### src/rtl/spg_pkg.sv
// Shared types, default widths and saturating sample arithmetic for the test-pulse DAC source.
// The sample datapath is sized by DW_DEF; the top-level DW parameter must match it.
package spg_pkg;

  localparam int DW_DEF = 14;
  localparam int CW_DEF = 32;
  localparam int NW_DEF = 16;

  typedef enum logic [1:0] {
    IDLE,
    HIGH,
    GAP,
    RISE
  } spg_state_t;

  typedef logic [DW_DEF-1:0] sample_t;

  function automatic sample_t sat_add(input sample_t a, input sample_t b);
    logic [DW_DEF:0] sum;
    sum = {1'b0, a} + {1'b0, b};
    return sum[DW_DEF] ? '1 : sum[DW_DEF-1:0];
  endfunction

  function automatic sample_t sat_sub(input sample_t a, input sample_t b);
    return (b > a) ? '0 : (a - b);
  endfunction

endpackage

### src/rtl/spg_level_calc.sv
// Combinational pulse level: baseline moved by amplitude in the polarity direction,
// clamped to the DAC code range.
module spg_level_calc
  import spg_pkg::*;
(
  input  sample_t base,
  input  sample_t amp,
  input  logic    pol,
  output sample_t level
);

  assign level = pol ? sat_add(base, amp) : sat_sub(base, amp);

endmodule

### src/rtl/single_pulse_dac_gen.sv
// Programmable rectangular test-pulse source for the DAC path on adc_clk.
// Optional rising-edge ramp is enabled by defining SPG_RISE_RAMP_EN.
module single_pulse_dac_gen
  import spg_pkg::*;
#(
  parameter int DW = DW_DEF,
  parameter int CW = CW_DEF,
  parameter int NW = NW_DEF
) (
  input  logic          adc_clk,
  input  logic          adc_rst,
  input  logic          enable,
  input  logic          start,
  input  logic [DW-1:0] baseline,
  input  logic [DW-1:0] amplitude,
  input  logic          polarity,
  input  logic [CW-1:0] pulse_width,
  input  logic [CW-1:0] period,
  input  logic [NW-1:0] pulse_count,
`ifdef SPG_RISE_RAMP_EN
  input  logic [DW-1:0] rise_step,
`endif
  output logic [DW-1:0] dac_dat,
  output logic          pulse_active,
  output logic          sync_out,
  output logic          busy,
  output logic          done
);

  spg_state_t    state_q, state_d;
  spg_state_t    entry_live, entry_lat;
  logic [DW-1:0] level_c, level_q, base_q;
  logic [CW-1:0] width_q, gap_q, cnt_q, gap_c;
  logic [NW-1:0] count_q, pulses_q;
  logic          finish_q, finish_d;
  logic          start_ok, pulse_q, pulse_d;
  logic [DW-1:0] dac_c;
  logic          active_c, sync_c, busy_c, done_c;

  spg_level_calc u_level (
    .base (baseline),
    .amp  (amplitude),
    .pol  (polarity),
    .level(level_c)
  );

  assign gap_c    = (period > pulse_width) ? (period - pulse_width) : CW'(1);
  assign start_ok = start && enable && (pulse_width != '0);
  assign pulse_q  = (state_q == HIGH) || (state_q == RISE);
  assign pulse_d  = (state_d == HIGH) || (state_d == RISE);

`ifdef SPG_RISE_RAMP_EN
  logic [DW-1:0] step_q, ramp_q, ramp_raw, ramp_step;
  logic          pol_q;

  // Each ramp step reuses the saturating level math, then clamps so it lands exactly on L.
  spg_level_calc u_ramp (
    .base (ramp_q),
    .amp  (step_q),
    .pol  (pol_q),
    .level(ramp_raw)
  );

  assign ramp_step  = pol_q ? ((ramp_raw > level_q) ? level_q : ramp_raw)
                            : ((ramp_raw < level_q) ? level_q : ramp_raw);
  assign entry_live = (rise_step != '0) ? RISE : HIGH;
  assign entry_lat  = (step_q != '0) ? RISE : HIGH;

  always_ff @(posedge adc_clk) begin
    if (adc_rst) begin
      step_q <= '0;
      ramp_q <= '0;
      pol_q  <= 1'b0;
    end else if (state_q == IDLE && state_d != IDLE) begin
      step_q <= rise_step;
      ramp_q <= baseline;
      pol_q  <= polarity;
    end else if (state_q == GAP && pulse_d) begin
      ramp_q <= base_q;
    end else if (state_q == RISE) begin
      ramp_q <= ramp_step;
    end
  end
`else
  assign entry_live = HIGH;
  assign entry_lat  = HIGH;
`endif

  always_ff @(posedge adc_clk) begin
    if (adc_rst) begin
      state_q  <= IDLE;
      finish_q <= 1'b0;
      cnt_q    <= '0;
      pulses_q <= '0;
      level_q  <= '0;
      base_q   <= '0;
      width_q  <= '0;
      gap_q    <= '0;
      count_q  <= '0;
    end else begin
      state_q  <= state_d;
      finish_q <= finish_d;
      // cnt_q counts cycles within the current pulse (RISE+HIGH together) or gap.
      if (state_d == IDLE) cnt_q <= '0;
      else if (pulse_d != pulse_q) cnt_q <= CW'(1);
      else cnt_q <= cnt_q + CW'(1);
      if (state_q == IDLE && state_d != IDLE) begin
        level_q  <= level_c;
        base_q   <= baseline;
        width_q  <= pulse_width;
        gap_q    <= gap_c;
        count_q  <= pulse_count;
        pulses_q <= NW'(1);
      end else if (state_q == GAP && pulse_d && pulses_q != '1) begin
        pulses_q <= pulses_q + NW'(1);
      end
    end
  end

  always_comb begin
    state_d  = state_q;
    finish_d = 1'b0;
    if (!enable) begin
      state_d = IDLE;
    end else begin
      case (state_q)
        IDLE: if (start_ok) state_d = entry_live;
        HIGH: if (cnt_q == width_q) state_d = GAP;
`ifdef SPG_RISE_RAMP_EN
        RISE: begin
          if (cnt_q == width_q) state_d = GAP;
          else if (ramp_step == level_q) state_d = HIGH;
        end
`endif
        GAP: begin
          if (cnt_q == gap_q) begin
            if (count_q != '0 && pulses_q == count_q) begin
              state_d  = IDLE;
              finish_d = 1'b1;
            end else begin
              state_d = entry_lat;
            end
          end
        end
        default: state_d = IDLE;
      endcase
    end
  end

  // Outputs are decoded from the current state and registered, so they trail the state by one cycle.
  always_comb begin
    dac_c    = baseline;
    active_c = 1'b0;
    sync_c   = 1'b0;
    busy_c   = 1'b0;
    done_c   = 1'b0;
    if (enable) begin
      case (state_q)
        IDLE: done_c = finish_q;
        HIGH: begin
          dac_c    = level_q;
          active_c = 1'b1;
          sync_c   = (cnt_q == CW'(1));
          busy_c   = 1'b1;
        end
`ifdef SPG_RISE_RAMP_EN
        RISE: begin
          dac_c    = ramp_step;
          active_c = 1'b1;
          sync_c   = (cnt_q == CW'(1));
          busy_c   = 1'b1;
        end
`endif
        GAP: begin
          dac_c  = base_q;
          busy_c = 1'b1;
        end
        default: dac_c = baseline;
      endcase
    end
  end

  always_ff @(posedge adc_clk) begin
    if (adc_rst) begin
      dac_dat      <= '0;
      pulse_active <= 1'b0;
      sync_out     <= 1'b0;
      busy         <= 1'b0;
      done         <= 1'b0;
    end else begin
      dac_dat      <= dac_c;
      pulse_active <= active_c;
      sync_out     <= sync_c;
      busy         <= busy_c;
      done         <= done_c;
    end
  end

endmodule

### config.mk
export PLATFORM = ihp-sg13g2
export DESIGN_NAME = single_pulse_dac_gen
export DESIGN_NICKNAME = d
export VERILOG_FILES = /design/src/rtl/spg_pkg.sv /design/src/rtl/spg_level_calc.sv /design/src/rtl/single_pulse_dac_gen.sv
export SDC_FILE = /design/constraint.sdc
export NUM_CORES = 1
export LEC_CHECK = 0
export ABC_AREA = 1
export BUFFER_PORTS_ARGS = -buffer_cell sg13g2_buf_2
export CAP_MARGIN = 20
export CORE_MARGIN = 20
export CORE_UTILIZATION = 35
export CTS_CLUSTER_SIZE = 8
export DETAILED_ROUTE_END_ITERATION = 7
export RECOVER_POWER = 50
export SLEW_MARGIN = 30
export SYNTH_ARGS = -nofsm -noshare
export SYNTH_HDL_FRONTEND = slang
export SYNTH_HIERARCHICAL = 1
export SYNTH_SLANG_ARGS = --single-unit
### constraint.sdc
create_clock -name adc_clk -period 7.8 [get_ports adc_clk]
set_clock_uncertainty 0.2 [all_clocks]
set_input_delay 0.78 -clock adc_clk [delete_from_list [all_inputs] [get_ports adc_clk]]
set_output_delay 0.78 -clock adc_clk [all_outputs]
set_load 0.01 [all_outputs]
### ihp-sg13g2_excerpts/config.mk
# From ihp-sg13g2/config.mk (excerpt)
# The design's config.mk overrides what is set with ?=.
export DONT_USE_CELLS += \
sg13g2_lgcp_1 \
sg13g2_sighold \
sg13g2_slgcp_1 \
sg13g2_dfrbp_2
export MIN_ROUTING_LAYER    ?= Metal2
export MAX_ROUTING_LAYER    ?= Metal5
### ihp-sg13g2_excerpts/tech.lef
# From ihp-sg13g2/lef/sg13g2_tech.lef (excerpt)
LAYER Metal1
  TYPE ROUTING ;
  DIRECTION HORIZONTAL ;
  PITCH 0.42 ;
  WIDTH 0.16 ;
END Metal1
LAYER Metal2
  TYPE ROUTING ;
  DIRECTION VERTICAL ;
  PITCH 0.48 ;
  WIDTH 0.20 ;
END Metal2
LAYER Metal3
  TYPE ROUTING ;
  DIRECTION HORIZONTAL ;
  PITCH 0.42 ;
  WIDTH 0.20 ;
END Metal3
LAYER Metal4
  TYPE ROUTING ;
  DIRECTION VERTICAL ;
  PITCH 0.48 ;
  WIDTH 0.20 ;
END Metal4
LAYER Metal5
  TYPE ROUTING ;
  DIRECTION HORIZONTAL ;
  PITCH 0.42 ;
  WIDTH 0.20 ;
END Metal5
# From ihp-sg13g2/lef/sg13g2_stdcell.lef (excerpt)
SITE CoreSite
  CLASS CORE ;
  SIZE 0.48 BY 3.78 ;
END CoreSite
### ihp-sg13g2_excerpts/setRC.tcl
# From ihp-sg13g2/setRC.tcl (excerpt)
# kohm/um and pF/um, for estimates until the routed wires are extracted.
set_layer_rc -layer Metal2 -resistance 2.53519E-03 -capacitance 1.69121E-04
set_layer_rc -layer Metal3 -resistance 1.54329E-03 -capacitance 1.82832E-04
set_layer_rc -layer Metal4 -resistance 6.31424E-04 -capacitance 1.66454E-04
set_layer_rc -layer Metal5 -resistance 6.84051E-04 -capacitance 8.57431E-05
set_wire_rc -signal -resistance 2.07259E-03 -capacitance 1.73072E-04
set_wire_rc -clock -resistance 2.48603E-03 -capacitance 1.44812E-04
### ihp-sg13g2_excerpts/cells.lib
/* An excerpt, not the whole library; the values are those that the flow read. Cells: for some kinds
   of gate, the type with the most total area after synthesis of run 1. It also covers part of the
   worst setup path after synthesis of run 1. Some of that path's arcs have their delay table, with
   only the index points near the path's slews and loads. The other tables are samples, cut to their
   first index points. Other cells, attributes and tables are omitted. */
/* ihp-sg13g2/lib/sg13g2_stdcell_typ_1p20V_25C.lib */
library (sg13g2_stdcell_typ_1p20V_25C) {
  delay_model : table_lookup;
  capacitive_load_unit (1,pf);
  leakage_power_unit : "1pW";
  time_unit : "1ns";
  voltage_unit : "1V";
  nom_temperature : 25;
  nom_voltage : 1.2;
  operating_conditions (sg13g2_stdcell_typ_1p20V_25C) {
    process : 1;
    temperature : 25;
    voltage : 1.2;
  }
  power_lut_template (POWER_7x7ds1) {
    variable_1 : input_transition_time;
    variable_2 : total_output_net_capacitance;
  }
  lu_table_template (TIMING_DELAY_7x7ds1) {
    variable_1 : input_net_transition;
    variable_2 : total_output_net_capacitance;
  }
  power_lut_template (passive_POWER_7x1ds1) {
    variable_1 : input_transition_time;
  }
  cell (sg13g2_a21oi_2) {
    area : 14.5152;
    pin (Y) {
      direction : "output";
      function : "!((A1*A2)+B1)";
      max_capacitance : 0.6;
      timing () {
        related_pin : "A1";
        timing_sense : negative_unate;
        timing_type : combinational;
        cell_rise (TIMING_DELAY_7x7ds1) {
          index_1 ("0.0186, 0.0966");
          index_2 ("0.001, 0.0468");
          values ( \
            "0.0426892, 0.17852", \
            "0.0672979, 0.210893" \
          );
        }
      }
    }
    pin (A1) {
      direction : "input";
      capacitance : 0.00581304;
    }
    pin (A2) {
      direction : "input";
      capacitance : 0.00608028;
    }
    pin (B1) {
      direction : "input";
      capacitance : 0.00564011;
    }
  }
  cell (sg13g2_buf_8) {
    area : 23.5872;
    pin (X) {
      direction : "output";
      function : "A";
      max_capacitance : 2.4;
      timing () {
        related_pin : "A";
        timing_sense : positive_unate;
        timing_type : combinational;
        cell_rise (TIMING_DELAY_7x7ds1) {
          index_1 ("0.0966, 0.174, 0.3294");
          index_2 ("0.001, 0.1872");
          values ( \
            "0.0936785, 0.167695", \
            "0.118276, 0.194256", \
            "0.153844, 0.234287" \
          );
        }
      }
    }
    pin (A) {
      direction : "input";
      capacitance : 0.00856578;
    }
  }
  cell (sg13g2_dfrbpq_1) {
    area : 48.9888;
    cell_leakage_power : 510.516;
    pin (Q) {
      direction : "output";
      function : "IQ";
      max_capacitance : 0.3;
    }
    pin (CLK) {
      direction : "input";
      capacitance : 0.00276968;
      internal_power () {
        rise_power (passive_POWER_7x1ds1) {
          index_1 ("0.0186, 0.0966");
          values ( \
            "0.0110468, 0.0106605" \
          );
        }
      }
    }
    pin (D) {
      direction : "input";
      capacitance : 0.00141962;
    }
    pin (RESET_B) {
      direction : "input";
      capacitance : 0.00508666;
    }
    ff (IQ,IQN) {
      clear : "RESET_B'";
      clocked_on : "CLK";
      next_state : "D";
    }
  }
  cell (sg13g2_inv_1) {
    area : 5.4432;
    pin (Y) {
      direction : "output";
      function : "!(A)";
      max_capacitance : 0.3;
      timing () {
        related_pin : "A";
        timing_sense : negative_unate;
        timing_type : combinational;
        cell_rise (TIMING_DELAY_7x7ds1) {
          index_1 ("0.0186, 0.0966");
          index_2 ("0.001, 0.0234");
          values ( \
            "0.0205647, 0.0848969", \
            "0.0398334, 0.127379" \
          );
        }
      }
    }
    pin (A) {
      direction : "input";
      capacitance : 0.00286745;
    }
  }
  cell (sg13g2_nand2_1) {
    area : 7.2576;
    cell_leakage_power : 81.2456;
    pin (Y) {
      direction : "output";
      function : "!(A*B)";
      max_capacitance : 0.3;
      timing () {
        related_pin : "A";
        timing_sense : negative_unate;
        timing_type : combinational;
        cell_fall (TIMING_DELAY_7x7ds1) {
          index_1 ("0.0186, 0.0966, 0.174");
          index_2 ("0.001, 0.0234");
          values ( \
            "0.0301493, 0.124142", \
            "0.0529312, 0.165599", \
            "0.0657727, 0.201198" \
          );
        }
      }
      internal_power () {
        related_pin : "B";
        rise_power (POWER_7x7ds1) {
          index_1 ("0.0186, 0.0966, 0.174");
          index_2 ("0.001, 0.0234");
          values ( \
            "0.00191815, 0.00206323", \
            "0.00176814, 0.00192937", \
            "0.00188254, 0.00186873" \
          );
        }
      }
    }
    pin (A) {
      direction : "input";
      capacitance : 0.00288593;
    }
    pin (B) {
      direction : "input";
      capacitance : 0.00297812;
    }
  }
  cell (sg13g2_nand2_2) {
    area : 10.8864;
    pin (Y) {
      direction : "output";
      function : "!(A*B)";
      max_capacitance : 0.6;
      timing () {
        related_pin : "A";
        timing_sense : negative_unate;
        timing_type : combinational;
        cell_rise (TIMING_DELAY_7x7ds1) {
          index_1 ("0.0186, 0.0966");
          index_2 ("0.001, 0.0468");
          values ( \
            "0.0204448, 0.0866931", \
            "0.0389719, 0.129352" \
          );
        }
      }
    }
    pin (A) {
      direction : "input";
      capacitance : 0.00559162;
    }
    pin (B) {
      direction : "input";
      capacitance : 0.00571313;
    }
  }
  cell (sg13g2_nor2_2) {
    area : 10.8864;
    pin (Y) {
      direction : "output";
      function : "!(A+B)";
      max_capacitance : 0.3;
      timing () {
        related_pin : "B";
        timing_sense : negative_unate;
        timing_type : combinational;
        cell_fall (TIMING_DELAY_7x7ds1) {
          index_1 ("0.0186, 0.0966, 0.174");
          index_2 ("0.001, 0.0234");
          values ( \
            "0.0197571, 0.0476104", \
            "0.0386333, 0.0870498", \
            "0.0485818, 0.112864" \
          );
        }
      }
    }
    pin (A) {
      direction : "input";
      capacitance : 0.00580332;
    }
    pin (B) {
      direction : "input";
      capacitance : 0.00560432;
    }
  }
  cell (sg13g2_o21ai_1) {
    area : 9.072;
    pin (Y) {
      direction : "output";
      function : "!((A1+A2)*B1)";
      max_capacitance : 0.3;
      timing () {
        related_pin : "A1";
        timing_sense : negative_unate;
        timing_type : combinational;
        cell_rise (TIMING_DELAY_7x7ds1) {
          index_1 ("0.0186, 0.0966, 0.174");
          index_2 ("0.001, 0.0234");
          values ( \
            "0.0668415, 0.223627", \
            "0.0953483, 0.256032", \
            "0.113884, 0.283765" \
          );
        }
      }
    }
    pin (A1) {
      direction : "input";
      capacitance : 0.00337155;
    }
    pin (A2) {
      direction : "input";
      capacitance : 0.0033406;
    }
    pin (B1) {
      direction : "input";
      capacitance : 0.00320963;
    }
  }
  cell (sg13g2_xnor2_1) {
    area : 14.5152;
    cell_leakage_power : 194.767;
    pin (Y) {
      direction : "output";
      function : "!(A^B)";
      max_capacitance : 0.3;
    }
    pin (A) {
      direction : "input";
      capacitance : 0.00562179;
    }
    pin (B) {
      direction : "input";
      capacitance : 0.00508831;
    }
  }
}
Word level (Yosys, flattened, before mapping)
Cells that the tools add are included.
{"block": "op_classes", "n_lt_le_gt_ge": 2, "add_sub_neg": 5, "mux": 18, "reduce_logical": 22, "eq_ne": 11, "n_bitwise": 5}
{"cell": "$eq 32x32->1", "count": 2}
{"cell": "$mux 14", "count": 4}
{"cell": "$add 32x1->32 const B", "count": 1}
{"cell": "$eq 32x1->1 const B", "count": 1}
{"cell": "$gt 32x32->1", "count": 1}
{"cell": "$mux 32", "count": 1}
{"cell": "$reduce_bool 32->1", "count": 1}
{"cell": "$sub 32x32->32", "count": 1}
{"cell": "$pmux 14 s2", "count": 1}
{"cell": "$add 16x1->16 const B", "count": 1}
{"cell": "$eq 16x16->1", "count": 1}
{"cell": "$ne 16x16->1 const B", "count": 1}
{"cell": "$reduce_bool 16->1", "count": 1}
{"cell": "$add 14x14->15", "count": 1}
{"cell": "$gt 14x14->1", "count": 1}
{"cell": "$sub 14x14->14", "count": 1}
{"cell": "$reduce_or 3->1", "count": 3}
{"cell": "$mux 2", "count": 4}
{"cell": "$reduce_or 2->1", "count": 4}
{"cell": "$mux 1", "count": 7}
{"cell": "$eq 2x2->1 const B", "count": 3}
{"cell": "$logic_and 1x1->1", "count": 6}
{"cell": "$pmux 2 s3", "count": 1}
{"cell": "$not 1->1", "count": 5}
{"cell": "6 further kinds", "count": 10}
{"block": "word_totals", "out_inout_bits": 18, "word_cells": 79, "inputBits": 113, "register_bits": 177}

Logic depth before layout (Yosys ltp)
Gate-level depths: netlist of run 1.
{"block": "logic_depth", "depth_word": 12, "ltp_mapped": 41, "mapped_depth_nobuf": 40}

Modules after synthesis
Netlist of run 1, hierarchy kept.
{"mod": "single_pulse_dac_gen", "area_each_um2": 18120.8, "cells_each": 1263, "seq_area_each_um2": 8671.0, "instances": 1}
{"mod": "spg_level_calc", "area_each_um2": 2008.5, "cells_each": 215, "seq_area_each_um2": 0.0, "instances": 1}

Worst setup path before layout of run 1
OpenSTA, ideal clock, no wires.
{"block": "synth_path", "path_kind": "input to register", "startpoint": "input pulse_width[0]", "endpoint": "register gap_q[8]", "arrival_time_ps": 2984, "required_time_ps": 7483, "cell_stages": 38, "setup_ps": 117, "path_buffers": 1, "slack_ps": 4498, "cell_sequence": "inv_1 > nor2_2 > o21ai_1 > nand2_1 > nand2_2 > nand2_1 > nand2_2 > nand2_1 > nand2_1 > nand3_1 > nand2_1 > nand3_1 > nand2_1 > nand3_1 > nand2_1 > nand3_1 > nand2_1 > nand2_1 > (+2 left out) > nand2_1 > nand2_1 > nand2_2 > nand2_1 > nand2_1 > nand2_1 > nand2_2 > nand2_1 > nand2_1 > nand2_1 > nand2_2 > nand2_1 > nand2_1 > nand2_1 > a21oi_2 > buf_8 > nand3_1 > nand2_1"}
{"block": "synth_between", "elab_chain_cells": 7, "elab_cells_between_ends": 10, "cone_classes": "1 x add/sub; 1 x order compare; 4 x mux; 4 x reduce/logical"}
{"element": "start: declaration", "line_no": "single_pulse_dac_gen.sv:17", "source": "input logic [CW-1:0] pulse_width,"}
{"element": "branches (longest 7 deep; another with $sub 32x32->32)"}
{"element": "end signal: assignment", "line_no": "single_pulse_dac_gen.sv:111", "source": "gap_q <= gap_c;"}
{"element": "end: declaration", "line_no": "single_pulse_dac_gen.sv:33", "source": "logic [CW-1:0] width_q, gap_q, cnt_q, gap_c;"}
Several ways; the timed one is not identified.
A chain may end at the register's enable or synchronous reset.

Worst setup path in the final report of run 1
{"block": "layout_path", "startpoint": "input pulse_width[1]", "endpoint": "register gap_q[7]"}
The elaborated chain is that of the path after synthesis.

Cells and area after synthesis of run 1, for the excerpt's cell types
{"lib_cell": "dfrbpq_1", "count": 177, "area_um2": 8671.0}
{"lib_cell": "nand2_1", "count": 286, "area_um2": 2075.7}
{"lib_cell": "xnor2_1", "count": 82, "area_um2": 1190.2}
{"lib_cell": "inv_1", "count": 200, "area_um2": 1088.6}
{"lib_cell": "o21ai_1", "count": 101, "area_um2": 916.3}
{"lib_cell": "nand2_2", "count": 51, "area_um2": 555.2}
{"lib_cell": "buf_8", "count": 11, "area_um2": 259.5}
{"lib_cell": "a21oi_2", "count": 12, "area_um2": 174.2}
{"lib_cell": "nor2_2", "count": 15, "area_um2": 163.3}
{"lib_cell": "types not in the excerpt (27)", "count": 543, "area_um2": 5035.4}
{"lib_cell": "all cells", "count": 1478, "area_um2": 20129.4}

Worst setup path after synthesis of run 1, arc by arc
OpenSTA, ideal clock, no wires.
{"block": "synth_path_start", "path_kind": "input to register", "port_arrival_ns": 0.7800}
{"lib_cell": "inv_1", "arc": "A->Y", "edge_in_out": "fall->rise", "input_slew_ns": 0.0000, "fanout": 2, "output_load_pF": 0.0092, "arc_delay_ns": 0.0375, "out_arrival_ns": 0.8175}
{"lib_cell": "nor2_2", "arc": "B->Y", "edge_in_out": "rise->fall", "input_slew_ns": 0.0416, "fanout": 2, "output_load_pF": 0.0089, "arc_delay_ns": 0.0372, "out_arrival_ns": 0.8548}
{"lib_cell": "o21ai_1", "arc": "A1->Y", "edge_in_out": "fall->rise", "input_slew_ns": 0.0253, "fanout": 2, "output_load_pF": 0.0081, "arc_delay_ns": 0.1194, "out_arrival_ns": 0.9742}
{"lib_cell": "nand2_1", "arc": "A->Y", "edge_in_out": "rise->fall", "input_slew_ns": 0.1167, "fanout": 1, "output_load_pF": 0.0055, "arc_delay_ns": 0.0801, "out_arrival_ns": 1.0543}
{"lib_cell": "nand2_2", "arc": "A->Y", "edge_in_out": "fall->rise", "input_slew_ns": 0.0603, "fanout": 3, "output_load_pF": 0.0110, "arc_delay_ns": 0.0476, "out_arrival_ns": 1.1018}
{"lib_cell": "nand2_1", "arc": "A->Y", "edge_in_out": "rise->fall", "input_slew_ns": 0.0403, "fanout": 1, "output_load_pF": 0.0055, "arc_delay_ns": 0.0564, "out_arrival_ns": 1.1582}
{"lib_cell": "nand2_2", "arc": "A->Y", "edge_in_out": "fall->rise", "input_slew_ns": 0.0470, "fanout": 2, "output_load_pF": 0.0081, "arc_delay_ns": 0.0389, "out_arrival_ns": 1.1972}
{"lib_cell": "nand2_1", "arc": "A->Y", "edge_in_out": "rise->fall", "input_slew_ns": 0.0396, "fanout": 1, "output_load_pF": 0.0028, "arc_delay_ns": 0.0444, "out_arrival_ns": 1.2416}
{"lib_cell": "nand2_1", "arc": "A->Y", "edge_in_out": "fall->rise", "input_slew_ns": 0.0404, "fanout": 2, "output_load_pF": 0.0059, "arc_delay_ns": 0.0439, "out_arrival_ns": 1.2855}
{"lib_cell": "nand3_1", "arc": "A->Y", "edge_in_out": "rise->fall", "input_slew_ns": 0.0416, "fanout": 2, "output_load_pF": 0.0051, "arc_delay_ns": 0.0769, "out_arrival_ns": 1.3624}
{"lib_cell": "nand2_1", "arc": "A->Y", "edge_in_out": "fall->rise", "input_slew_ns": 0.0749, "fanout": 2, "output_load_pF": 0.0059, "arc_delay_ns": 0.0553, "out_arrival_ns": 1.4177}
{"lib_cell": "nand3_1", "arc": "A->Y", "edge_in_out": "rise->fall", "input_slew_ns": 0.0450, "fanout": 2, "output_load_pF": 0.0051, "arc_delay_ns": 0.0781, "out_arrival_ns": 1.4958}
{"lib_cell": "(+14 left out)"}
{"lib_cell": "nand2_2", "arc": "A->Y", "edge_in_out": "fall->rise", "input_slew_ns": 0.0494, "fanout": 2, "output_load_pF": 0.0080, "arc_delay_ns": 0.0394, "out_arrival_ns": 2.2836}
{"lib_cell": "nand2_1", "arc": "A->Y", "edge_in_out": "rise->fall", "input_slew_ns": 0.0379, "fanout": 1, "output_load_pF": 0.0028, "arc_delay_ns": 0.0439, "out_arrival_ns": 2.3275}
{"lib_cell": "nand2_1", "arc": "A->Y", "edge_in_out": "fall->rise", "input_slew_ns": 0.0355, "fanout": 2, "output_load_pF": 0.0080, "arc_delay_ns": 0.0489, "out_arrival_ns": 2.3764}
{"lib_cell": "nand2_1", "arc": "A->Y", "edge_in_out": "rise->fall", "input_slew_ns": 0.0512, "fanout": 1, "output_load_pF": 0.0055, "arc_delay_ns": 0.0601, "out_arrival_ns": 2.4366}
{"lib_cell": "nand2_2", "arc": "A->Y", "edge_in_out": "fall->rise", "input_slew_ns": 0.0493, "fanout": 2, "output_load_pF": 0.0081, "arc_delay_ns": 0.0396, "out_arrival_ns": 2.4761}
{"lib_cell": "nand2_1", "arc": "A->Y", "edge_in_out": "rise->fall", "input_slew_ns": 0.0381, "fanout": 1, "output_load_pF": 0.0028, "arc_delay_ns": 0.0440, "out_arrival_ns": 2.5201}
{"lib_cell": "nand2_1", "arc": "A->Y", "edge_in_out": "fall->rise", "input_slew_ns": 0.0346, "fanout": 2, "output_load_pF": 0.0080, "arc_delay_ns": 0.0486, "out_arrival_ns": 2.5686}
{"lib_cell": "nand2_1", "arc": "A->Y", "edge_in_out": "rise->fall", "input_slew_ns": 0.0515, "fanout": 1, "output_load_pF": 0.0059, "arc_delay_ns": 0.0619, "out_arrival_ns": 2.6305}
{"lib_cell": "a21oi_2", "arc": "A1->Y", "edge_in_out": "fall->rise", "input_slew_ns": 0.0558, "fanout": 4, "output_load_pF": 0.0290, "arc_delay_ns": 0.1399, "out_arrival_ns": 2.7704}
{"lib_cell": "buf_8", "arc": "A->X", "edge_in_out": "rise->rise", "input_slew_ns": 0.1460, "fanout": 10, "output_load_pF": 0.0292, "arc_delay_ns": 0.1208, "out_arrival_ns": 2.8911}
{"lib_cell": "nand3_1", "arc": "A->Y", "edge_in_out": "rise->fall", "input_slew_ns": 0.0337, "fanout": 1, "output_load_pF": 0.0028, "arc_delay_ns": 0.0603, "out_arrival_ns": 2.9514}
{"lib_cell": "nand2_1", "arc": "A->Y", "edge_in_out": "fall->rise", "input_slew_ns": 0.0516, "fanout": 1, "output_load_pF": 0.0014, "arc_delay_ns": 0.0329, "out_arrival_ns": 2.9844}
{"block": "synth_capture", "arrival_time_ns": 2.9844, "required_time_ns": 7.4825, "slack_ns": 4.4982}

==> metrics, run 1 <==
status complete, but fails checks; violated checks fanout limit; Critical Path End Type flop; Worst Path Max Fanout 8; clk sinks roughly 180; ANT nets after route 0; router iterations before antenna repair 5; height of the chip roughly 280 um; max-slew violation count 0; Cell Rows 62; most frequent cells in the layout 287 x nand2_1, 215 x inv_1, 177 x dfrbpq_1, 177 x tiehi, 129 x nor2_1; Clock transition at path regs 30 ps; fraction of layout cells with a size suffix above 1 between 10% and 20%; routed via count about 10,000; placed cells between 1,500 and 2,000; CTS tree done; placed wire-length estimate ~36 mm; number of synthesized register bits about 180; first-pass GRT wire length approximately 67 mm; Fmax 264.4 MHz; Final nets roughly 2,000; Post-Layout Cell Count about 1,900; Total GRT Usage ~7.4%; final wirelength about 44 mm; crit-path max cell delay around 180 ps; Max VDD drop between 3 and 4 mV; Clock Tree Buf Depth 3; # fillers 3,538; pins over their fanout limit 1; CP startpoint pulse_width[1]; Post-Syn Area between 20,000 and 25,000 sq um; Post-Syn Instances approximately 1,500; drt wl/cell 23.49 um; Slowest-stage cell, CP buf_1; Psw ~0.46 mW; initial antenna violation count 0; hold buffers post-CTS 0; Slew HR between 70% and 80%; CP Launch Type input port; DR WL Metal3 slightly below 20 mm; DR DRC count 0; commonest non-fill, non-tap cell in the layout nand2_1; diodes inserted 0; RSZ-0062 raised after global routing no; worst hold path type flop to flop; TritonCTS Buffers just under 50; final setup violation count 0; post_cts resized 0; cell mode on critical path nand2_1; setup bufs post-CTS 0; internal power ~2 mW; Hold Crit Start finish_q$_SDFF_PP0_; Worst Tran Pin Value approximately 500 ps; initial DRC count 462; Synth-to-Final Area Change 19.23%; max_cap viols 0; P_leak approximately 2100 nW; wire length on Metal2 about 22 mm; Ports roughly 130; post-route clock period utilization between 40% and 50%; CP required 7860 ps; total power after layout around 2.4 mW; yosys warns 4; Comb pwr share around a tenth; Metal4 wire length about 1.5 mm; Avg Inst Size Synth between 10 and 15 sq um; Initial Util between 30 and 40%; Placer Congestion around 0.53; GR Overflow Total 0; vias in the first global route roughly 10,000; Net Sw Frac 18.79%; largest net degree at the start of global routing 17; CORE AREA roughly 56,000 sq um; # port buffers 130; later-pin clock latency in the skew report about 380 ps; Max H-tree Level 5; clock power share between 30% and 40%; CTS Root Cell buf_8; total negative slack 0 ps; Final Hold Vio Count 0; vias per cell 5.394; Reg-to-Reg Start cnt_q[0]$_SDFF_PP0_; post-synthesis sequential area ratio a little over two fifths; min Tclk post-route roughly 3800 ps; Die Area around 78,000 sq um; Chip Width 279.8 um; Yosys cell types 36; tapcell count 0; Arr. time, crit path between 3000 and 4000 ps; PD cells approximately 100 nW/um^2; worst setup path category input port to flop; Flop pwr share a little over half
## Yosys cell counts (all sizes together)
library cell	number	area [sq um]
nor3	52	486.3
dfrbpq	177	8671
o21ai	101	916.3
a22oi	37	401.4
or2	2	19.96
dlygate4sd2	3	43.55
nor2	144	1100
nand4	20	217.7
buf	41	493.5
xnor2	82	1190
nand2b	33	299.4
nand2	337	2631
or4	3	43.55
a21oi	68	682.2
xor2	27	391.9
inv	213	1216
nor2b	28	257.6
and3	1	12.70
nand3	77	698.5
and2	1	10.89
and4	2	29.03
tiehi	1	7.258
a221oi	1	14.52
or3	1	12.70
nor4	26	283.0
## power groups by stage
stage          sequential, mW  combinational (mW)  clock, mW
3_3_place_gp             1.29               0.228          0
6_report                 1.28               0.232      0.914
2_1_floorplan            1.29               0.161          0
3_5_place_dp             1.30               0.230          0
5_1_grt                  1.29               0.260      0.963
4_1_cts                  1.28               0.231      0.922
## worst paths after layout
check,end,slack (ps),depth (start not counted)
max,gap_q[7]$_SDFFE_PP0P_,4020,41
min,done$_SDFF_PP0_,70,2
max reg2reg,cnt_q[31]$_SDFF_PP0_,4520,40
min reg2reg,done$_SDFF_PP0_,70,2
## flip-flops by register name, indices dropped and copies added (netlist names), 2 cells and up
| signal | count |
|---|---|
| cnt_q | 32 |
| gap_q | 32 |
| level_q | 14 |
| width_q | 32 |
| dac_dat | 14 |
| pulses_q | 16 |
| state_q | 2 |
| count_q | 16 |
| base_q | 14 |
## cell type report
type	count	area [sq um]	area share, %
inverter	213	1216	5.065
multi-input combinational	1043	9696	40.40
timing repair buffer	186	1550	6.456
clock buffer	49	1504	6.267
sequential	177	8671	36.13
tie	177	1285	5.352
clock inverter	15	81.65	0.3402
## critical path, delay by kind of cell
family / cells / cell delay [ps]
simple gates: 34 / 2140
buf+inv: 5 / 630
compound gates: 2 / 280
## stage by stage
stage	setup slack, ps	util [%]	cell area, sq um	hold slack, ps
after floorplan	4498	-	21410	44.66
after global placement	3705	40.01	22460	56.44
after detailed placement	3634	40.01	22460	66.51
after CTS	4023	42.83	24040	77.51
after global routing	3604	42.76	24000	95.84
final	4017	42.76	24000	71.62
## kinds of logic after synthesis
logic type,count (synthesis),share of synthesized area [%]
other cells,1,0.03605
xor+xnor,109,7.860
compound gates,207,10.01
simple gates,727,30.31
flops,177,43.08
buf+inv,257,8.707
## layer usage
| metal | vias up | GRT usage [%] | share of wire, % |
|---|---|---|---|
| Metal5 | - | 0 | 0 |
| Metal3 | 182 | 12.34 | 46 |
| Metal4 | 0 | 0.3413 | 3.3 |
| Metal1 | 5455 | - | - |
| Metal2 | 4396 | 17.44 | 51 |
Power figures use the tool's default switching activity.
==> run 2, diff against run 1 <==
==> constraint.sdc (replaced) <==
create_clock -name adc_clk -period 3.78 [get_ports adc_clk]
set_clock_uncertainty 0.2 [all_clocks]
set_input_delay 0.378 -clock adc_clk [delete_from_list [all_inputs] [get_ports adc_clk]]
set_output_delay 0.378 -clock adc_clk [all_outputs]
set_load 0.01 [all_outputs]
==> run 2 against run 1 <==
The run still ends with fanout limit unresolved. Worst setup slack worse by 3500 ps. Hold slack worse by 49 ps. Count of clock-buffer cells in the layout unchanged. Critical endpoint is now cnt_q[31]$_SDFF_PP0_. Highest routed layer unchanged.
==> metrics, run 2 (synthesis results as in run 1) <==
Top delay family on crit path simple AND/OR/NAND/NOR gates (unchanged); GR Overflow Total 0 (unchanged); RSZ-0062 raised after global routing no (unchanged); clk sinks 177 (unchanged); later-pin clock latency in the skew report 380 ps (about the same); placed cells 1,801 (was 1,796); initial antenna violation count 0 (unchanged); Reg-to-Reg End cnt_q[31]$_SDFF_PP0_ (unchanged); final wirelength 44.40 mm (was 43.70 mm); Post-Layout Cell Count 1,901 (was 1,860); cell depth of the worst setup path 40 (was 41); Final Hold Vio Count 0 (unchanged); P_leak 2072 nW (was 2104 nW); R2R setup slack 480 ps (was 4520 ps); tapcell count 0 (unchanged); Max H-tree Level 5 (unchanged); Total GRT Usage 7.549% (was 7.398%); worst setup path category flop to flop (was input port to flop); most frequent cells in the layout 286 x nand2_1, 215 x inv_1, 177 x dfrbpq_1, 177 x tiehi, 131 x nor2_1 (was 287 x nand2_1, 215 x inv_1, 177 x dfrbpq_1, 177 x tiehi, 129 x nor2_1); placed wire-length estimate 36.69 mm (was 36.46 mm); routed via count 10,260 (was 10,033); height of the chip 279.8 um (unchanged); R2R cell count 40 (unchanged); vias in the first global route 10,647 (was 10,485); Chip Width 279.8 um (unchanged); Ports 131 (unchanged); Initial Util 35.86% (unchanged); Slew HR 81.00% (was 79.93%); status complete, but fails checks (unchanged); ANT nets after route 0 (unchanged); Cell Rows 62 (unchanged); # port buffers 130 (unchanged); worst hold path type input port to flop (was flop to flop); Worst Path Max Fanout 5 (was 8); Largest regs cnt_q: 32 flops, gap_q: 32 flops, width_q: 32 flops (unchanged); drt wl/cell 23.35 um (was 23.49 um); CTS tree done (unchanged); Final nets 2,001 (was 1,960); Slowest-stage cell, CP dfrbpq_1 (was buf_1); Worst Tran Pin Value 476.4 ps (was 503.2 ps); commonest non-fill, non-tap cell in the layout nand2_1 (unchanged); max-slew violation count 0 (unchanged); Reg-to-Reg Start cnt_q[1]$_SDFF_PP0_ (was cnt_q[0]$_SDFF_PP0_); violated checks fanout limit (unchanged); post-route clock period utilization roughly 87%; pins over their fanout limit 1 (unchanged); # fillers 3,520 (was 3,538); final setup violation count 0 (unchanged); DR DRC count 0 (unchanged); min Tclk post-route about 3300 ps; Critical Path End Type flop (unchanged); Max VDD drop 11.25 mV (was 3.239 mV); router iterations before antenna repair 4 (was 5); Synth-to-Final Area Change 22.41% (was 19.23%); diodes inserted 0 (unchanged); Setup crit end cnt_q[31]$_SDFF_PP0_ (was gap_q[7]$_SDFFE_PP0P_); CTS Root Cell buf_8 (unchanged); Clock Tree Buf Depth 3 (unchanged); cell mode on critical path nand2_2 (was nand2_1); vias per cell 5.397 (was 5.394); largest net degree at the start of global routing 17 (unchanged); CP Launch Type flop (was input port); CP required 3830 ps (was 7860 ps); max_cap viols 0 (unchanged); CP startpoint cnt_q[1]$_SDFF_PP0_ (was pulse_width[1]); Fmax between 300 and 400 MHz; Placer Congestion 0.5234 (was 0.5340); TritonCTS Buffers 49 (unchanged); Clock transition at path regs 30 ps (about the same); crit path buf inv count 8 (was 5); CORE AREA 56,130 sq um (unchanged); total negative slack 0 ps (unchanged); Arr. time, crit path 3350 ps (was 3840 ps); Die Area 78,300 sq um (unchanged); initial DRC count 528 (was 462); crit-path max cell delay 260 ps (was 180 ps); fraction of layout cells with a size suffix above 1 13.41% (was 13.66%); PD cells 205.1 nW/um^2 (was 101.2 nW/um^2); first-pass GRT wire length 68.84 mm (was 67.39 mm)
## run 2: changes by cell type in the layout (fill, tap and decap cells not counted), sizes merged
cell | before | now
dlygate4sd3 | 0 | 36
buf | 235 | 240
## run 2: worst reg2reg max path: cells and delay by family (launching register included)
family	cells	stage delay, ps
DFF	1	260
and+or+nand+nor	32	2420
buffers and inverters	8	310
## run 2: where the power goes
part           internal (mW)  switching (mW)
clock                   1.27           0.628
sequential              2.62          0.0286
combinational          0.202           0.305
## run 2: timing repair
item	4_1_cts	5_1_grt
endpoints found under the setup margin	0	0
setup buffers	0	0
gates resized for setup	0	0
hold buffers	36	0
hold endpoints to repair	39	0
## run 2: area by class of cell
class | count | area, sq um | share of cell area (%)
Clock buffer | 49 | 1504 | 6.104
Clock inverter | 15 | 81.65 | 0.3313
Inverter | 213 | 1216 | 4.933
Multi-Input combinational cell | 1043 | 9693 | 39.33
Sequential cell | 177 | 8671 | 35.19
Tie cell | 177 | 1285 | 5.213
Timing Repair Buffer | 227 | 2192 | 8.895
## run 2: how the worst min path moves through the flow
stage	start	to	slack, ps	depth (start not counted)
4_1_cts	baseline[1]	base_q[1]$_SDFFE_PP0P_	0.2	3
5_1_grt	baseline[7]	base_q[7]$_SDFFE_PP0P_	0.8	3
3_5_place_dp	finish_q$_SDFF_PP0_	done$_SDFF_PP0_	70	2
3_3_place_gp	finish_q$_SDFF_PP0_	done$_SDFF_PP0_	60	2
6_report	pulse_width[1]	width_q[1]$_SDFFE_PP0P_	20	3
2_1_floorplan	finish_q$_SDFF_PP0_	done$_SDFF_PP0_	40	2
## run 2: metal layers
metal   vias up  wire length, um  track usage [%]
Metal1     5532                -                -
Metal2     4488            22600            17.94
Metal3      240            20070            12.58
Metal4        0             1724           0.2202
Metal5        -                0                0
## run 2: through the flow
stage	setup WS, ps	util [%]	power, mW	area, sq um	hold slack [ps]
2_1_floorplan	880.2	-	2.994	21410	44.66
3_3_place_gp	341.7	40.10	3.146	22510	55.37
3_5_place_dp	263.3	40.10	3.152	22510	67.44
4_1_cts	505.1	43.97	5.074	24680	0.1736
5_1_grt	122.7	43.90	5.226	24640	0.8195
6_report	482.1	43.90	5.054	24640	23.00
==> run 3, diff against run 2 <==
--- a/config.mk
+++ b/config.mk
@@ -12,9 +12,10 @@
 export CORE_UTILIZATION = 35
 export CTS_CLUSTER_SIZE = 8
 export DETAILED_ROUTE_END_ITERATION = 7
+export GPL_ROUTABILITY_DRIVEN = 0
+export MAX_ROUTING_LAYER = Metal4
 export RECOVER_POWER = 50
 export SLEW_MARGIN = 30
 export SYNTH_ARGS = -nofsm -noshare
 export SYNTH_HDL_FRONTEND = slang
-export SYNTH_HIERARCHICAL = 1
 export SYNTH_SLANG_ARGS = --single-unit
==> run 3 against run 2 <==
Wire length is 1.1% higher. Power is 0.76% lower. Combinational power is 7.7% lower. The run still ends with fanout limit unresolved. Sequential power hardly changed. Count of clock-buffer cells in the layout stayed put. Non-clock buffer count is 4 lower. First-iteration DRC count is 1.1% higher. Synthesized area is 3.1% lower. Sequential cell count stayed put. Largest cell class unchanged. Via count is 0.53% lower. Largest power group unchanged. Worst setup slack worse by 98 ps. Critical endpoint is now gap_q[24]$_SDFFE_PP0P_. Die area is 2.7% lower.
==> metrics, run 3 <==
initial antenna violation count 0 (unchanged); RSZ-0062 raised after global routing no (unchanged); R2R cell count 36 (was 40); max_cap viols 0 (unchanged); Final nets 1,958 (was 2,001); Yosys cell types 31 (was 36); CP startpoint pulse_width[2] (was cnt_q[1]$_SDFF_PP0_); PD cells 208.0 nW/um^2 (was 205.1 nW/um^2); clock power share 37.8% (was 37.5%); Worst Tran Pin Value 498.4 ps (was 476.4 ps); commonest non-fill, non-tap cell in the layout inv_1 (was nand2_1); Post-Syn Instances 1,441 (was 1,478); Fmax 294.5 MHz (was 303.2 MHz); final wirelength 44.88 mm (was 44.40 mm); Top delay family on crit path simple AND/OR/NAND/NOR gates (unchanged); fraction of layout cells with a size suffix above 1 10.71% (was 13.41%); Ports 131 (unchanged); ANT nets after route 0 (unchanged); worst setup path category input port to flop (was flop to flop); post-synthesis sequential area ratio 44.46% (was 43.08%); diodes inserted 0 (unchanged); synth top area cells dfrbpq_1 44%, nand2_1 7.6%, o21ai_1 6.4% (was dfrbpq_1 43%, nand2_1 10%, xnor2_1 5.9%); Avg Inst Size Synth 13.53 sq um (was 13.62 sq um); vias per cell 5.493 (was 5.397); TritonCTS Buffers 49 (unchanged); Arr. time, crit path 3430 ps (was 3350 ps); router iterations before antenna repair 5 (was 4); most frequent cells in the layout 241 x inv_1, 204 x nand2_1, 177 x dfrbpq_1, 177 x tiehi, 148 x nor2_1 (was 286 x nand2_1, 215 x inv_1, 177 x dfrbpq_1, 177 x tiehi, 131 x nor2_1); Slew HR 80.12% (was 81.00%); worst hold path depth 3 (unchanged); initial DRC count 534 (was 528); post-route clock period utilization 89.83% (was 87.25%); clk sinks 177 (unchanged); largest net degree at the start of global routing 17 (unchanged); routed via count 10,206 (was 10,260); min Tclk post-route 3396 ps (was 3298 ps); Net Sw Frac 18.64% (was 19.02%); height of the chip 276.1 um (was 279.8 um); final core occ 44.37% (was 43.90%); P_leak 1988 nW (was 2072 nW); area share of the largest cell type after synthesis 44.46% (was 43.08%); Reg-to-Reg Start cnt_q[0]$_SDFF_PP0_ (was cnt_q[1]$_SDFF_PP0_); final instance area 24,110 sq um (was 24,640 sq um); placed wire-length estimate 36.39 mm (was 36.69 mm); Critical Path End Type flop (unchanged); Chip Width 276.1 um (was 279.8 um); Post-Syn Area 19,500 sq um (was 20,130 sq um); crit path buf inv count 6 (was 8); cell mode on critical path nand2_1 (was nand2_2); Comb pwr share 9.3% (was 10.0%); Max H-tree Level 5 (unchanged); CP Launch Type input port (was flop); Final Hold Vio Count 0 (unchanged); pins over their fanout limit 1 (unchanged); Slowest-stage cell, CP dlygate4sd3_1 (was dfrbpq_1); Fin Hold WS 19.74 ps (was 23.00 ps); Initial Util 35.89% (was 35.86%); # port buffers 130 (unchanged); Max VDD drop 2.856 mV (was 11.25 mV); Largest regs cnt_q: 32 flops, gap_q: 32 flops, width_q: 32 flops (unchanged); number of synthesized register bits 177 (unchanged); internal power 4.079 mW (was 4.091 mW); Commonest cells post-synth 226 x inv_1, 205 x nand2_1, 177 x dfrbpq_1 (was 286 x nand2_1, 200 x inv_1, 177 x dfrbpq_1); Placement Cell Area 21,990 sq um (was 22,510 sq um); tapcell count 0 (unchanged); Clock Tree Buf Depth 3 (unchanged); crit-path max cell delay 360 ps (was 260 ps); ys flop type dfrbpq_1 (unchanged); vias in the first global route 10,610 (was 10,647); Worst Path Max Fanout 7 (was 5); max-slew violation count 0 (unchanged); Synth-to-Final Area Change 23.63% (was 22.41%); status complete, but fails checks (unchanged); CTS Root Cell buf_8 (unchanged); DR DRC count 0 (unchanged); Die Area 76,210 sq um (was 78,300 sq um); leading area contributor after synthesis dfrbpq_1 (unchanged); worst hold path type input port to flop (unchanged); first-pass GRT wire length 70.46 mm (was 68.84 mm); violated checks fanout limit (unchanged); CORE AREA 54,340 sq um (was 56,130 sq um); drt wl/cell 24.16 um (was 23.35 um); Flop pwr share 52.9% (was 52.4%); most common cell in the synthesized netlist inv_1 (was nand2_1); CP required 3810 ps (was 3830 ps); GR Overflow Total 0 (unchanged); yosys warns 1 (was 4); CTS tree done (unchanged); Hold Crit Start baseline[2] (was pulse_width[1]); total power after layout 5.016 mW (was 5.054 mW); Cell Rows 61 (was 62); final setup violation count 0 (unchanged); Total GRT Usage 10.79% (was 7.549%); total negative slack 0 ps (unchanged); later-pin clock latency in the skew report 370 ps (was 380 ps); cell depth of the worst setup path 37 (was 40); Clock transition at path regs 30 ps (about the same); Psw 0.9348 mW (was 0.9611 mW)
run 3: worst register-to-register path: cells and delay by family, from the launching register on:
kind / cells / stage delay, ps
and+or+nand+nor: 32 / 2410
DFF: 1 / 270
buffers and inverters: 4 / 160
run 3: final timing paths:
check / to / slack (ps)
worst max-delay path: gap_q[24]$_SDFFE_PP0P_ / 380
worst min-delay path: dac_dat[2]$_SDFF_PP0_ / 20
worst max register to register: cnt_q[31]$_SDFF_PP0_ / 620
worst min register to register: done$_SDFF_PP0_ / 80
run 3: kinds of logic (layout without fill, tap and decap cells):
group / after synthesis / in the layout / share of synthesized area [%]
xor+xnor: 101 / 101 / 7.518
flops: 177 / 177 / 44.46
compound gates: 261 / 261 / 12.71
simple gates: 624 / 624 / 26.74
buf+inv: 277 / 518 / 8.532
other cells: 1 / 177 / 0.03722
run 3: timing repair:
item	4_1_cts	5_1_grt
resized for setup	0	1
endpoints found under the hold margin	38	0
hold buffers	34	0
setup endpoints to repair	0	24
setup buffers	0	3
run 3: per-layer routing:
| layer | wire, um | vias up | global-route usage (%) |
|---|---|---|---|
| Metal5 | 0 | - | - |
| Metal4 | 1442 | 0 | 0.3430 |
| Metal1 | - | 5442 | - |
| Metal3 | 20160 | 229 | 12.62 |
| Metal2 | 23280 | 4535 | 18.91 |
run 3: cell type report:
type	count	area (sq um)
clock inverters	15	81.65
tie cells	177	1285
clock buffers	49	1504
inverters	231	1281
repair buffers	223	2128
multi-input cells	986	9161
fillers	3408	30230
flip-flops and latches	177	8671
run 3: power by group through the flow:
stage | Sequential, mW | Clock [mW] | Combinational [mW]
finish | 2.65 | 1.90 | 0.468
floorplan | 2.66 | 0 | 0.291
global placement | 2.67 | 0 | 0.438
global route | 2.66 | 1.99 | 0.526
CTS | 2.65 | 1.91 | 0.467
detailed placement | 2.67 | 0 | 0.443
run 3: metrics by stage:
stage	worst slack (ps)	instances
after CTS	334.7	1855
after global routing	21.57	1858
after detailed placement	282.9	1757
after floorplan	997.7	1617
after global placement	359.2	1757
final	384.4	1858
